$ cat src/rtl/sdes_round_engine_if.sv
// Handshake bundle for the S-DES round engine: key load, block in, result out.
interface sdes_round_engine_if;
   logic [9:0] key_in;
   logic       key_load;
   logic       key_ready;
   logic       in_valid;
   logic       in_ready;
   logic [7:0] q_in;
   logic       decrypt;
   logic       out_valid;
   logic       out_ready;
   logic [7:0] cipher;
   logic [3:0] debug;

   // Block source / key source side
   modport master (
      output key_in, key_load, in_valid, q_in, decrypt, out_ready,
      input  key_ready, in_ready, out_valid, cipher, debug
   );

   // Engine side
   modport slave (
      input  key_in, key_load, in_valid, q_in, decrypt, out_ready,
      output key_ready, in_ready, out_valid, cipher, debug
   );
endinterface

$ cat src/rtl/sdes_round_engine.sv
// Iterative S-DES engine: expands the 10-bit key into ROUNDS subkeys (one per
// cycle), then runs one Feistel round per cycle on an accepted block.
// ROUNDS=2 reproduces standard S-DES exactly.
module sdes_round_engine #(
   parameter int ROUNDS = 2
) (
   input logic               clk,
   input logic               reset,
   sdes_round_engine_if.slave bus
);

   localparam int         IDXW = (ROUNDS > 1) ? $clog2(ROUNDS) : 1;
   localparam logic [3:0] LAST = 4'(ROUNDS - 1);

   typedef enum logic [1:0] {
      IDLE   = 2'b00,
      KEYGEN = 2'b01,
      RUN    = 2'b10,
      DONE   = 2'b11
   } state_t;

   state_t            state_q, state_d;
   logic [3:0]        cnt_q, cnt_d;
   logic [9:0]        keyHalves_q, keyHalves_d;
   logic              keyReady_q, keyReady_d;
   logic [7:0]        data_q, data_d;
   logic              dec_q, dec_d;
   logic [7:0]        cipher_q, cipher_d;
   logic [7:0]        subkeys_q [ROUNDS];

   logic              inReady;
   logic              skWe;
   logic [IDXW-1:0]   skIdx;
   logic [7:0]        skData;
   logic [IDXW-1:0]   rkIdx;
   logic [7:0]        roundKey;
   logic [3:0]        newLeft;

   // S-DES numbering: bit 1 is the MSB, so bit i of an N-bit word is x[N-i]
   function automatic logic [9:0] p10(input logic [9:0] k);
      return {k[7], k[5], k[8], k[3], k[6], k[0], k[9], k[1], k[2], k[4]};
   endfunction

   function automatic logic [7:0] p8(input logic [9:0] k);
      return {k[4], k[7], k[3], k[6], k[2], k[5], k[0], k[1]};
   endfunction

   function automatic logic [7:0] ip(input logic [7:0] x);
      return {x[6], x[2], x[5], x[7], x[4], x[0], x[3], x[1]};
   endfunction

   function automatic logic [7:0] ipInv(input logic [7:0] x);
      return {x[4], x[7], x[5], x[3], x[1], x[6], x[0], x[2]};
   endfunction

   function automatic logic [4:0] rotl1(input logic [4:0] x);
      return {x[3:0], x[4]};
   endfunction

   function automatic logic [4:0] rotl2(input logic [4:0] x);
      return {x[2:0], x[4:3]};
   endfunction

   // Row is {bit1,bit4}, column is {bit2,bit3}
   function automatic logic [1:0] sbox0(input logic [3:0] v);
      logic [1:0] r;
      case ({v[3], v[0], v[2], v[1]})
         4'd0:  r = 2'd1;  4'd1:  r = 2'd0;  4'd2:  r = 2'd3;  4'd3:  r = 2'd2;
         4'd4:  r = 2'd3;  4'd5:  r = 2'd2;  4'd6:  r = 2'd1;  4'd7:  r = 2'd0;
         4'd8:  r = 2'd0;  4'd9:  r = 2'd2;  4'd10: r = 2'd1;  4'd11: r = 2'd3;
         4'd12: r = 2'd3;  4'd13: r = 2'd1;  4'd14: r = 2'd3;  default: r = 2'd2;
      endcase
      return r;
   endfunction

   function automatic logic [1:0] sbox1(input logic [3:0] v);
      logic [1:0] r;
      case ({v[3], v[0], v[2], v[1]})
         4'd0:  r = 2'd0;  4'd1:  r = 2'd1;  4'd2:  r = 2'd2;  4'd3:  r = 2'd3;
         4'd4:  r = 2'd2;  4'd5:  r = 2'd0;  4'd6:  r = 2'd1;  4'd7:  r = 2'd3;
         4'd8:  r = 2'd3;  4'd9:  r = 2'd0;  4'd10: r = 2'd1;  4'd11: r = 2'd0;
         4'd12: r = 2'd2;  4'd13: r = 2'd1;  4'd14: r = 2'd0;  default: r = 2'd3;
      endcase
      return r;
   endfunction

   // F(R,K) = P4(S0 || S1 (E/P(R) xor K))
   function automatic logic [3:0] feistel(input logic [3:0] r, input logic [7:0] k);
      logic [7:0] v;
      logic [3:0] s;
      v = {r[0], r[3], r[2], r[1], r[2], r[1], r[0], r[3]} ^ k;
      s = {sbox0(v[7:4]), sbox1(v[3:0])};
      return {s[2], s[0], s[1], s[3]};
   endfunction

   // Halves are held pre-rotated so each keygen cycle only needs a further rotate by 2
   function automatic logic [9:0] loadHalves(input logic [9:0] k);
      logic [9:0] p;
      p = p10(k);
      return {rotl1(p[9:5]), rotl1(p[4:0])};
   endfunction

   // Subkey written in keygen and the key selected for the current round
   always_comb begin
      skIdx    = IDXW'(cnt_q);
      skData   = p8(keyHalves_q);
      rkIdx    = dec_q ? IDXW'(LAST - cnt_q) : IDXW'(cnt_q);
      roundKey = subkeys_q[rkIdx];
      newLeft  = data_q[7:4] ^ feistel(data_q[3:0], roundKey);
   end

   // Next-state and handshake logic for key expansion and block processing
   always_comb begin
      state_d     = state_q;
      cnt_d       = cnt_q;
      keyHalves_d = keyHalves_q;
      keyReady_d  = keyReady_q;
      data_d      = data_q;
      dec_d       = dec_q;
      cipher_d    = cipher_q;
      skWe        = 1'b0;
      inReady     = 1'b0;
      case (state_q)
         IDLE: begin
            inReady = keyReady_q && !bus.key_load;
            if (bus.key_load) begin
               state_d     = KEYGEN;
               keyReady_d  = 1'b0;
               cnt_d       = '0;
               keyHalves_d = loadHalves(bus.key_in);
            end else if (bus.in_valid && inReady) begin
               state_d = RUN;
               data_d  = ip(bus.q_in);
               dec_d   = bus.decrypt;
               cnt_d   = '0;
            end
         end
         KEYGEN: begin
            if (bus.key_load) begin
               cnt_d       = '0;
               keyHalves_d = loadHalves(bus.key_in);
            end else begin
               skWe        = 1'b1;
               keyHalves_d = {rotl2(keyHalves_q[9:5]), rotl2(keyHalves_q[4:0])};
               if (cnt_q == LAST) begin
                  state_d    = IDLE;
                  keyReady_d = 1'b1;
                  cnt_d      = '0;
               end else begin
                  cnt_d = cnt_q + 4'd1;
               end
            end
         end
         RUN: begin
            if (cnt_q == LAST) begin
               cipher_d = ipInv({newLeft, data_q[3:0]});
               state_d  = DONE;
            end else begin
               data_d = {data_q[3:0], newLeft};
               cnt_d  = cnt_q + 4'd1;
            end
         end
         DONE: begin
            if (bus.out_ready) begin
               state_d = IDLE;
               cnt_d   = '0;
            end
         end
         default: state_d = IDLE;
      endcase
   end

   // Control and datapath registers
   always_ff @(posedge clk) begin
      if (reset) begin
         state_q     <= IDLE;
         cnt_q       <= '0;
         keyHalves_q <= '0;
         keyReady_q  <= 1'b0;
         data_q      <= '0;
         dec_q       <= 1'b0;
         cipher_q    <= '0;
      end else begin
         state_q     <= state_d;
         cnt_q       <= cnt_d;
         keyHalves_q <= keyHalves_d;
         keyReady_q  <= keyReady_d;
         data_q      <= data_d;
         dec_q       <= dec_d;
         cipher_q    <= cipher_d;
      end
   end

   // Subkey file, filled one entry per keygen cycle
   always_ff @(posedge clk) begin
      if (reset) begin
         for (int i = 0; i < ROUNDS; i++) subkeys_q[i] <= '0;
      end else if (skWe) begin
         subkeys_q[skIdx] <= skData;
      end
   end

   assign bus.key_ready = keyReady_q;
   assign bus.in_ready  = inReady;
   assign bus.out_valid = (state_q == DONE);
   assign bus.cipher    = cipher_q;
   assign bus.debug     = {state_q, cnt_q[1:0]};

endmodule

$ cat src/flat_wrapper.sv
// flat-port wrapper written by rule: the top's interface ports become plain ports
module sdes_round_engine_flat 
#(
   parameter int ROUNDS = 2
)
  (clk, reset, bus_key_in, bus_key_load, bus_in_valid, bus_q_in, bus_decrypt, bus_out_ready, bus_key_ready, bus_in_ready, bus_out_valid, bus_cipher, bus_debug);
  sdes_round_engine_if bus_i ();
  input logic clk;
  input logic reset;
  input wire logic [$bits(bus_i.key_in)-1:0] bus_key_in;
  input wire logic [$bits(bus_i.key_load)-1:0] bus_key_load;
  input wire logic [$bits(bus_i.in_valid)-1:0] bus_in_valid;
  input wire logic [$bits(bus_i.q_in)-1:0] bus_q_in;
  input wire logic [$bits(bus_i.decrypt)-1:0] bus_decrypt;
  input wire logic [$bits(bus_i.out_ready)-1:0] bus_out_ready;
  output wire logic [$bits(bus_i.key_ready)-1:0] bus_key_ready;
  output wire logic [$bits(bus_i.in_ready)-1:0] bus_in_ready;
  output wire logic [$bits(bus_i.out_valid)-1:0] bus_out_valid;
  output wire logic [$bits(bus_i.cipher)-1:0] bus_cipher;
  output wire logic [$bits(bus_i.debug)-1:0] bus_debug;
  assign bus_i.key_in = bus_key_in;
  assign bus_i.key_load = bus_key_load;
  assign bus_i.in_valid = bus_in_valid;
  assign bus_i.q_in = bus_q_in;
  assign bus_i.decrypt = bus_decrypt;
  assign bus_i.out_ready = bus_out_ready;
  assign bus_key_ready = bus_i.key_ready;
  assign bus_in_ready = bus_i.in_ready;
  assign bus_out_valid = bus_i.out_valid;
  assign bus_cipher = bus_i.cipher;
  assign bus_debug = bus_i.debug;
  sdes_round_engine #(.ROUNDS(ROUNDS)) u_core (.clk(clk), .reset(reset), .bus(bus_i));
endmodule
$ cat config.mk
export PLATFORM = ihp-sg13g2
export DESIGN_NAME = sdes_round_engine_flat
export DESIGN_NICKNAME = d
export VERILOG_FILES = /design/src/rtl/sdes_round_engine_if.sv /design/src/rtl/sdes_round_engine.sv /design/src/flat_wrapper.sv
export SDC_FILE = /design/constraint.sdc
export NUM_CORES = 1
export LEC_CHECK = 0
export ABC_AREA = 1
export BUFFER_PORTS_ARGS = -buffer_cell sg13g2_buf_2
export CAP_MARGIN = 20
export CORE_ASPECT_RATIO = 0.9
export CORE_MARGIN = 20
export CORE_UTILIZATION = 50
export DETAILED_ROUTE_END_ITERATION = 8
export PLACE_DENSITY = 0.72
export SLEW_MARGIN = 20
export SYNTH_ARGS = -nofsm -noshare
export SYNTH_HDL_FRONTEND = slang
export SYNTH_SLANG_ARGS = --single-unit
$ cat constraint.sdc
create_clock -name clk -period 1.28 [get_ports clk]
set_input_delay 0.32 -clock clk [delete_from_list [all_inputs] [get_ports clk]]
set_output_delay 0.32 -clock clk [all_outputs]
set_load 0.01 [all_outputs]
Yosys cells after proc, flatten, opt, wreduce, memory -nomap -nowiden
Memories as Yosys holds them, arrays and structs flattened.
Cells that the tools add are included.
W data, S select, Z words.
- memories: 3
- RAM bits: 16
- output and inout bits: 15
- bits in read-only memories: 64
- logic and storage cells: 79
- bits in registers: 34
- memories (memory ; words ; bits a word ; read ports ; clocked after memory_dff ; write ports ; line ; RTL):
    (name not given) ; 16 ; 2 ; 1 ; 0 ; 0 ; sdes_round_engine.sv:67 ; case ({v[3], v[0], v[2], v[1]})
    (name not given) ; 16 ; 2 ; 1 ; 0 ; 0 ; sdes_round_engine.sv:78 ; case ({v[3], v[0], v[2], v[1]})
    u_core.subkeys_q ; 2 ; 8 ; 1 ; 0 ; 2 ; sdes_round_engine.sv:29 ; logic [7:0] subkeys_q [ROUNDS];
- bitwise logic cells: 3
- mux-type cells: 37
- reductions and logical operators: 14
- add/subtract/negate cells: 2
- eq/ne operators: 13
- operators with widths (operator ; count):
    $mux W8 ; 4
    $mux W4 ; 6
    $mux W10 ; 2
    $pmux W10 S2 ; 1
    $pmux W4 S4 ; 1
    $pmux W8 S2 ; 1
    $mux W1 ; 14
    $mux W2 ; 6
    $ne A2 B2 Y1 const B ; 5
    $pmux W2 S4 ; 1
    $reduce_and A4 Y1 ; 2
    $reduce_or A8 Y1 ; 1
    $xor A8 B8 Y8 ; 1
    $ne A2 B1 Y1 const B ; 3
    $reduce_and A3 Y1 ; 2
    $reduce_and A5 Y1 ; 1
    $add A4 B1 Y4 const B ; 1
    $eq A2 B2 Y1 const B ; 2
    $eq A4 B1 Y1 const B ; 1
    $reduce_and A2 Y1 ; 2
    $reduce_bool A2 Y1 ; 2
    $xor A4 B4 Y4 ; 1
    $ne A3 B2 Y1 const B ; 1
    $eq A2 B1 Y1 const B ; 1
    6 further kinds ; 7

Logic depth before layout (Yosys ltp)
Gate-level depths: netlist of run 1.
An unclocked memory read counts as a cell.
- depth after elaboration: 8
- gate-level depth with buffers: 15
- gate-level depth less buffers: 15

Worst setup path after synthesis of run 1
Ideal clock, no wire load.
- kind: reg2reg
- from: register u_core.cnt_q[0]
- to: register u_core.data_q[3]
- stages on the path, launching flop included: 13
- slack: 0.068 ns
- path buffers: 1
- required time: 1.159 ns
- arrival: 1.091 ns
- period minus slack after synthesis: 1.212 ns
- setup time: 0.121 ns
- cell sequence: dfrbpq_1 > inv_4 > nand2_2 > nand2_2 > buf_8 > nand2b_2 > nand2_2 > xnor2_1 > o21ai_1 > nand3_1 > nand3_1 > nand2_1 > a21oi_2
- cells in the longest elaborated chain, start to end: 8
- RTL lines (item ; line ; RTL):
    from (decl) ; sdes_round_engine.sv:23 ; logic [3:0] cnt_q, cnt_d;
    from (signal assigned) ; sdes_round_engine.sv:185 ; cnt_q <= cnt_d;
    $sub A1 B1 Y1 ; sdes_round_engine.sv:107 ; rkIdx = dec_q ? IDXW'(LAST - cnt_q) : IDXW'(cnt_q);
    $mux W1 ; sdes_round_engine.sv:107 ;
    $mem_v2 Z2 W8 ; -- ;
    $xor A8 B8 Y8 ; sdes_round_engine.sv:91 ; v = {r[0], r[3], r[2], r[1], r[2], r[1], r[0], r[3]} ^ k;
    $mem_v2 Z16 W2 ; -- ;
    $xor A4 B4 Y4 ; sdes_round_engine.sv:109 ; newLeft = data_q[7:4] ^ feistel(data_q[3:0], roundKey);
    $mux W8 ; sdes_round_engine.sv:155 ; if (cnt_q == LAST) begin
    $pmux W8 S2 ; sdes_round_engine.sv:123 ; case (state_q)
    to (signal assigned) ; sdes_round_engine.sv:188 ; data_q <= data_d;
    to (decl) ; sdes_round_engine.sv:26 ; logic [7:0] data_q, data_d;
Several ways; a longest one is shown, not always the timed one. The select of a mux whose other input is x is not followed.
A chain may end at the register's enable or synchronous reset.

Worst setup path after layout of run 1
- from: register u_core.cnt_q[0]
- to: register u_core.data_q[0]
The elaborated chain is that of the path after synthesis.

==> results of run 1 <==
-- power breakdown --
group	internal, mW	total [mW]	switching, mW
Sequential	2.50	2.65	0.153
Combinational	0.796	2.09	1.30
Clock	0.274	0.640	0.366
-- per-layer routing --
| layer | vias to the layer above | routed length, um |
|---|---|---|
| Metal3 | 74 | 4310 |
| Metal4 | 0 | 452 |
| Metal2 | 1208 | 5730 |
| Metal1 | 1526 | - |
| Metal5 | - | 0 |
-- stage by stage --
step | power (mW) | area [um^2]
2_1_floorplan | 4.00 | 5660
3_3_place_gp | 4.47 | 6150
3_5_place_dp | 4.56 | 6150
4_1_cts | 5.27 | 6390
5_1_grt | 5.72 | 6490
6_report | 5.38 | 6490
-- critical path, stage by stage (launching register included) --
cell	delay, ns
dfrbpq_2	0.21
inv_4	0.03
nand2_2	0.09
nand2_2	0.06
buf_4	0.10
nand2b_2	0.04
nand2_2	0.04
xnor2_1	0.15
buf_1	0.12
a21oi_2	0.04
nand2_2	0.04
nand3_1	0.10
nand3_1	0.07
nand2_2	0.05
a21oi_2	0.05
-- flip-flops by register name (all words and copies together), names as in the netlist --
name and cells:
u_core.subkeys_q 16, u_core.keyHalves_q 10, u_core.bus.cipher 8, u_core.data_q 8
u_core.cnt_q 4, u_core.state_q 2, u_core.bus.key_ready 1, u_core.dec_q 1
-- worst paths after layout --
| path | to | slack (ns) | depth (start not counted) |
|---|---|---|---|
| max | u_core.data_q[0] | -0.06 | 14 |
| min | u_core.bus.cipher[4] | 0.29 | 2 |
| max reg2reg | u_core.data_q[0] | -0.06 | 14 |
| min reg2reg | u_core.bus.cipher[4] | 0.29 | 2 |
-- area by class of cell --
cell class | instances | area share
Timing Repair Buffer | 82 | 0.115
Multi-Input combinational cell | 267 | 0.379
Inverter | 53 | 0.0467
Clock buffer | 9 | 0.0201
Clock inverter | 6 | 0.00503
Tie cell | 50 | 0.0559
Sequential cell | 50 | 0.378
-- cells in the final DEF, fill, tap and decap left out, drive strengths merged --
cell / count
nor4: 1
nor2: 14
xnor2: 1
nand2b: 10
a21oi: 48
nand3: 43
buf: 91
and2: 2
nor3: 4
and3: 1
o21ai: 37
tiehi: 50
nand2: 93
nand3b: 3
inv: 59
dfrbpq: 50
a221oi: 9
a21o: 1
-- cells by family after synthesis --
family	Yosys count	share of synthesized area
flip-flops	50	0.461
XOR/XNOR	1	0.00273
AO/OA/AOI/OAI	95	0.176
other	1	0.00137
AND/OR/NAND/NOR	171	0.269
buffers and inverters	67	0.0889
-- what timing repair did --
action                                  4_1_cts  5_1_grt
hold endpoints to repair                      0        0
resized for setup                            15       15
pin swaps                                    11       10
endpoints found under the setup margin       10       18
gates cloned                                  0        0
setup buffers                                 3        4
==> impl_metrics.ini, run 1 <==
[run_status]
status = complete, but fails checks
violations = negative setup slack

[min_path]
worst_hold_startpoint = u_core.bus.cipher[4]
hold_path_class = register to register

[clocking]
htreeDepth = 3
cts_buffers = 9
clockBufferDepth = 2
cts_tree = built
cts.clk_slew.worst_paths_ns = 0.05
clk_latency_ns = 0.24
cts_sinks = 50
cts_hold_buf = 0
clock-root-buffer = buf_4

[timing]
fin_crit_ns = 1.34
whs_ns = 0.290
slew_headroom = 0.919
fin_setup_tns_ns = -0.278
drv_fanout = 0
tightest_slew_ns = 0.203
drv_slew = 0
fin_crit_sh = 1.05
skew_ns = 0.00808
fmax_mhz = 745
fin_ws_ns = -0.0631
setup_violations = 7
hold_viol_final = 0
grt_setup_unrepaired = yes

[floorplanning]
dieWidth_um = 149
start_util = 0.520
io-pin-count = 39
core_area_um2 = 10200
fp.dieH_um = 138
tap-cell-count = 0
num_rows = 25
die_area_um2 = 20500

[pwr]
peakVddDrop_mv = 12.7
power_density_nw_per_um2 = 829
p_leak_nw = 259

[synth]
ys_types = 28
ys_warn_count = 1
yosysSeqAreaShare = 0.461
synthDominantCellAreaShare = 0.461
netlist_area_um2 = 5310
synth_area_leaders = dfrbpq_1 (46%), nand2_1 (11%), a21oi_1 (7.5%)
synth_common_cells = nand2_1 (82), dfrbpq_1 (50), inv_1 (50)
yosysMostFrequentCell = nand2_1
avgSynthCellArea_um2 = 13.8
synth_seq_cells = 50
yosys.area.top_type = dfrbpq_1
syn_inst = 385
synthFlopType = dfrbpq_1

[routing]
firstDrtPassIters = 4
routed_wirelength_mm = 10.5
drtIter0Drc = 177
vias = 2808
vias_per_cell = 5.43
ant_nets = 0
wl_per_cell_um = 20.3
drc = 0

[finish]
multi_input_area_um2 = 2460
drive_gt1_frac = 0.201
seq_area_um2 = 2450
finalCoreUtilization = 0.636
instances_no_fill = 517
nNetsFinal = 537
area_growth_pct = 22.2
antenna_cells = 0
fillers = 565

[global_routing]
use_metal2 = 0.185
metal3_usage = 0.110
antenna_found_initial = 0
gr-total-overflow = 0
grt_max_degree = 9
top_usage_layer = Metal2
grt_pass1_wl_mm = 17.0
track_usage = 0.0720
first_global_vias = 2865
grtUsagemetal4 = 0.00178

[critical_path]
criticalPathCategory = register to register
crit_fanout = 5
worstPathArrival_ns = 1.45
crit_path_end_kind = register
cp-start-kind = register
worstReg2RegStart = u_core.cnt_q[0]
critPathRequiredTime_ns = 1.39
crit_start = u_core.cnt_q[0]

[run]
drv_cap = 0

[placement]
port_buffers = 38
dp_cells = 495
post-dp-hpwl_mm = 8.38
globalplace.congestion = 0.488
dp_slack_ns = -0.0852
(Power assumes the default switching activity.)
==> run 2, diff against run 1 <==
--- a/config.mk
+++ b/config.mk
@@ -12,5 +12,5 @@
 export CORE_MARGIN = 20
-export CORE_UTILIZATION = 50
+export CORE_UTILIZATION = 39
 export DETAILED_ROUTE_END_ITERATION = 8
-export PLACE_DENSITY = 0.72
+export PLACE_DENSITY = 0.58
 export SLEW_MARGIN = 20
--- a/constraint.sdc
+++ b/constraint.sdc
@@ -3,2 +3,2 @@
 set_output_delay 0.32 -clock clk [all_outputs]
-set_load 0.01 [all_outputs]
+set_load 0.02 [all_outputs]
==> impl_metrics.ini, run 2 (synthesized netlist as in run 1, its figures left out) <==
[critical_path]
max_stage_delay_ns = 0.21
crit_fanout = 4
criticalPathCategory = register to register
crit_path_top_delay_cell = dfrbpq_2
cp-start-kind = register
crit_path_end_kind = register
worstPathArrival_ns = 1.44
cp_cell_sequence = inv_4, nand2_2, buf_1, nand3_1, nand3_1, nand2_1, nand2_2, nand3_1, nand3_1, nand3_1, nand2_2, a21oi_2
cp_common_cell = nand3_1
critPathRequiredTime_ns = 1.39

[floorplanning]
die_area_um2 = 24600
io-pin-count = 39
tap-cell-count = 0
num_rows = 28
core_area_um2 = 13000
dieWidth_um = 163
fp.dieH_um = 151
start_util = 0.410

[pwr]
pwr-share-clk = 0.119
p_sw_frac = 0.337
peakVddDrop_mv = 23.8
p_int_mw = 3.58
power_switching_mw = 1.82
pwr-share-seq = 0.491
combPwrFrac = 0.390
p_leak_nw = 423
power_density_nw_per_um2 = 827

[routing]
drtIter0Drc = 121
routed_wirelength_mm = 10.5
vias_per_cell = 5.32
ant_nets = 0
firstDrtPassIters = 4
wl_per_cell_um = 20.4
vias = 2738
drc = 0

[finish]
largestRegisters = u_core.subkeys_q (16), u_core.keyHalves_q (10)
antenna_cells = 0
multi_input_area_um2 = 2470
drive_gt1_frac = 0.206
layout_common_cells = nand2_1 (67), inv_1 (55), tiehi (50), dfrbpq_1 (48), nand3_1 (43)
largest_reg_flops = 16
largest-register = u_core.subkeys_q
area_growth_pct = 22.9
nNetsFinal = 535
fillers = 792
seq_area_um2 = 2450
final_common_cell = nand2_1
instances_no_fill = 515

[timing]
tightest_slew_ns = 0.257
fin_ws_ns = -0.0475
skew_ns = 0.00293
slew_headroom = 0.897
drv_slew = 0
grt_setup_unrepaired = yes
hold_viol_final = 0
fin_crit_sh = 1.04
setup_violations = 4
fin_crit_ns = 1.33
fmax_mhz = 753
drv_fanout = 0

[clocking]
clk_latency_ns = 0.24
clock-root-buffer = buf_4
htreeDepth = 3
cts_buffers = 9
cts.clk_slew.worst_paths_ns = 0.05
clockBufferDepth = 2
cts_tree = built
cts_sinks = 50

[placement]
post-dp-hpwl_mm = 8.49
dp_cells = 496
globalplace.congestion = 0.489
port_buffers = 38
dp_slack_ns = -0.0480

[global_routing]
grt_pass1_wl_mm = 16.7
first_global_vias = 2780
use_metal2 = 0.152
grtUsagemetal4 = 0.000956
antenna_found_initial = 0
gr-total-overflow = 0
top_usage_layer = Metal2
track_usage = 0.0595
grt_max_degree = 9
metal3_usage = 0.0926

[run]
drv_cap = 0

[run_status]
violations = negative setup slack
status = complete, but fails checks

[min_path]
hold_path_class = primary input to register
run 2: cell types whose count changed in the layout (fill, tap and decap cells not counted):
cell / change
nor3_2: +1
buf_4: +2
and2_1: +1
buf_2: -3
buf_1: -3
and2_2: -1
a21oi_2: +1
nor3_1: -1
a21oi_1: -1
buf_8: +2
run 2: worst max-delay path: cells and delay by family (launching register included):
kind	cells	cell delay [ns]
flops	1	0.21
buf+inv	2	0.13
compound gates	1	0.05
simple gates	9	0.81
run 2: metrics by stage:
step                hold WS, ns  utilization  power (mW)  cell area (um^2)  setup TNS [ns]
finish                    0.288        0.504        5.39              6530          -0.103
global route              0.282        0.504        5.75              6530           -1.13
CTS                       0.276        0.495        5.32              6410         -0.0187
detailed placement        0.281        0.480        4.64              6210          -0.175
global placement          0.274        0.480        4.60              6210       -0.000455
floorplan                 0.266            -        4.03              5660               0
run 2: power groups by stage:
stage          Combinational [mW]  Clock, mW  Sequential (mW)
2_1_floorplan                1.35          0             2.68
5_1_grt                      2.36      0.723             2.67
3_3_place_gp                 1.92          0             2.67
4_1_cts                      2.00      0.672             2.65
3_5_place_dp                 1.96          0             2.68
6_report                     2.10      0.644             2.65
run 2: routing by layer:
layer | vias to the layer above | wire [um]
Metal2 | 1168 | 5880
Metal5 | - | 0
Metal3 | 50 | 4400
Metal1 | 1520 | -
Metal4 | 0 | 221
run 2: path summary, 6_finish.rpt:
check | startpoint | to | slack [ns] | depth (start not counted)
max | u_core.cnt_q[0] | u_core.data_q[0] | -0.05 | 12
max reg2reg | u_core.cnt_q[0] | u_core.data_q[0] | -0.05 | 12
min reg2reg | u_core.subkeys_q[1][7] | u_core.subkeys_q[1][7] | 0.29 | 2
min | bus_q_in[7] | u_core.data_q[4] | 0.29 | 3
run 2: cell type report:
class                      count  area share
clock buffer                   9      0.0200
clock inverter                 6     0.00500
inverter                      53      0.0464
multi-input combinational    267       0.378
sequential                    50       0.376
tie                           50      0.0556
timing repair buffer          80       0.119
run 2: timing repair:
item / in CTS / in global routing
setup endpoints to repair: 8 / 20
pin swaps: 4 / 18
setup buffers: 0 / 4
gates cloned: 0 / 0
hold buffers: 0 / 0
gates resized for setup: 9 / 20
==> run 3, diff against run 2 <==
CORE_MARGIN = unset   (was 20)
CTS_BUF_LIST = sg13g2_buf_16   (was unset)
==> impl_metrics.ini, run 3 (synthesized netlist as in run 1, its figures left out) <==
[routing]
ant_nets = 0
wl_metal4_um = 183
drt-metal2-wl_mm = 5.79
wl_metal3_mm = 4.45
vias_per_cell = 5.31
drtIter0Drc = 139
drc = 0
routed_wirelength_mm = 10.4
topRoutingLayerUsed = Metal4
wl_per_cell_um = 20.0
vias = 2760
firstDrtPassIters = 4

[finish]
fillers = 785
largest_reg_flops = 16
antenna_cells = 0
drive_gt1_frac = 0.194
area_growth_pct = 28.2
multi_input_area_um2 = 2450
nNetsFinal = 540
seq_area_um2 = 2450
largest-register = u_core.subkeys_q
layout_common_cells = nand2_1 (69), inv_1 (55), tiehi (50), dfrbpq_1 (48), nand3_1 (43)
final_common_cell = nand2_1
largestRegisters = u_core.subkeys_q (16), u_core.keyHalves_q (10)
final_cell_area_um2 = 6810

[pwr]
p_leak_nw = 412
power_density_nw_per_um2 = 920
peakVddDrop_mv = 31.4

[global_routing]
antenna_found_initial = 0
track_usage = 0.0630
grt_pass1_wl_mm = 16.8
grt_max_degree = 9
gr-total-overflow = 0
first_global_vias = 2789

[placement]
post-dp-hpwl_mm = 8.29
port_buffers = 38
globalplace.congestion = 0.464
dpl-instance-area_um2 = 6220

[clocking]
clockBufferDepth = 2
clk_latency_ns = 0.16
cts_hold_buf = 0
htreeDepth = 3
clock-root-buffer = buf_16
cts_buffers = 9
cts_tree = built
cts_sinks = 50
cts.clk_slew.worst_paths_ns = 0.03

[timing]
setup_violations = 2
skew_ns = 0.00263
hold_viol_final = 0
tightest_slew_ns = 0.208
slew_headroom = 0.917
drv_slew = 0
whs_ns = 0.284
grt_setup_unrepaired = yes
fin_crit_sh = 1.02
fin_ws_ns = -0.0196
fin_crit_ns = 1.30
drv_fanout = 0
fmax_mhz = 769

[run_status]
violations = negative setup slack
status = complete, but fails checks

[critical_path]
worstReg2RegStart = u_core.cnt_q[0]
criticalPathCategory = register to register
rr_worst_depth = 11
critPathRequiredTime_ns = 1.32
worstPathArrival_ns = 1.34
cp-start-kind = register
crit_fanout = 7
crit_path_end_kind = register
r2r_setup_slack_ns = -0.02
reg2reg_to = u_core.bus.cipher[5]

[run]
drv_cap = 0

[floorplanning]
io-pin-count = 39
num_rows = 28
dieWidth_um = 158
tap-cell-count = 0
fp.dieH_um = 146
start_util = 0.410
die_area_um2 = 23000
core_area_um2 = 13000

[min_path]
worst_hold_startpoint = u_core.bus.cipher[1]
hold_path_class = register to register
min_to = u_core.bus.cipher[1]
min_path_cells = 2
run 3: how the worst max path moves through the flow:
stage                               start              endpoint
final                     u_core.cnt_q[0]  u_core.bus.cipher[5]
after floorplan           u_core.cnt_q[0]      u_core.data_q[3]
after global routing      u_core.cnt_q[0]      u_core.data_q[3]
after CTS                 u_core.cnt_q[0]      u_core.data_q[3]
after global placement    u_core.cnt_q[0]      u_core.data_q[3]
after detailed placement  u_core.cnt_q[0]      u_core.data_q[2]
run 3: routing by layer:
metal,up-vias,track usage
Metal4,0,0
Metal5,-,0
Metal3,38,0.103
Metal1,1535,-
Metal2,1187,0.153
run 3: repair_timing:
| item | CTS | global route |
|---|---|---|
| gates resized for setup | 9 | 17 |
| setup buffers | 3 | 4 |
| gates cloned | 0 | 0 |
| endpoints found under the setup margin | 8 | 16 |
| pin swaps | 8 | 18 |
run 3: cell type report:
| cell class | count | area share |
|---|---|---|
| multi-input cells | 267 | 0.361 |
| clock buffers | 9 | 0.0600 |
| repair buffers | 85 | 0.117 |
| clock inverters | 6 | 0.00480 |
| flip-flops and latches | 50 | 0.360 |
| tie cells | 50 | 0.0533 |
| inverters | 53 | 0.0440 |
run 3: per-stage QoR:
stage          setup WS (ns)   util  std cells  power (mW)  setup TNS [ns]
2_1_floorplan         0.0679      -        434        4.03               0
3_3_place_gp         -0.0337  0.480        499        4.57         -0.0836
3_5_place_dp         -0.0512  0.480        499        4.60          -0.285
4_1_cts              0.00103  0.518        517        6.20               0
5_1_grt               -0.140  0.525        520        6.64          -0.945
6_report             -0.0196  0.525        520        6.26         -0.0273
run 3: power by group:
part,internal (mW),switching (mW),total [mW]
Clock,1.04,0.499,1.54
Combinational,0.791,1.27,2.06
Sequential,2.51,0.155,2.67
run 3: critical path: stages (launching register included):
cell and delay (ns):
dfrbpq_2 0.20, nand2_2 0.07, buf_4 0.12, nand3_1 0.12, nand3_1 0.07, nand2_1 0.09
nand2_1 0.07, nand3_1 0.12, nand2_1 0.07, nand2_2 0.05, a21o_1 0.13, a21oi_2 0.05
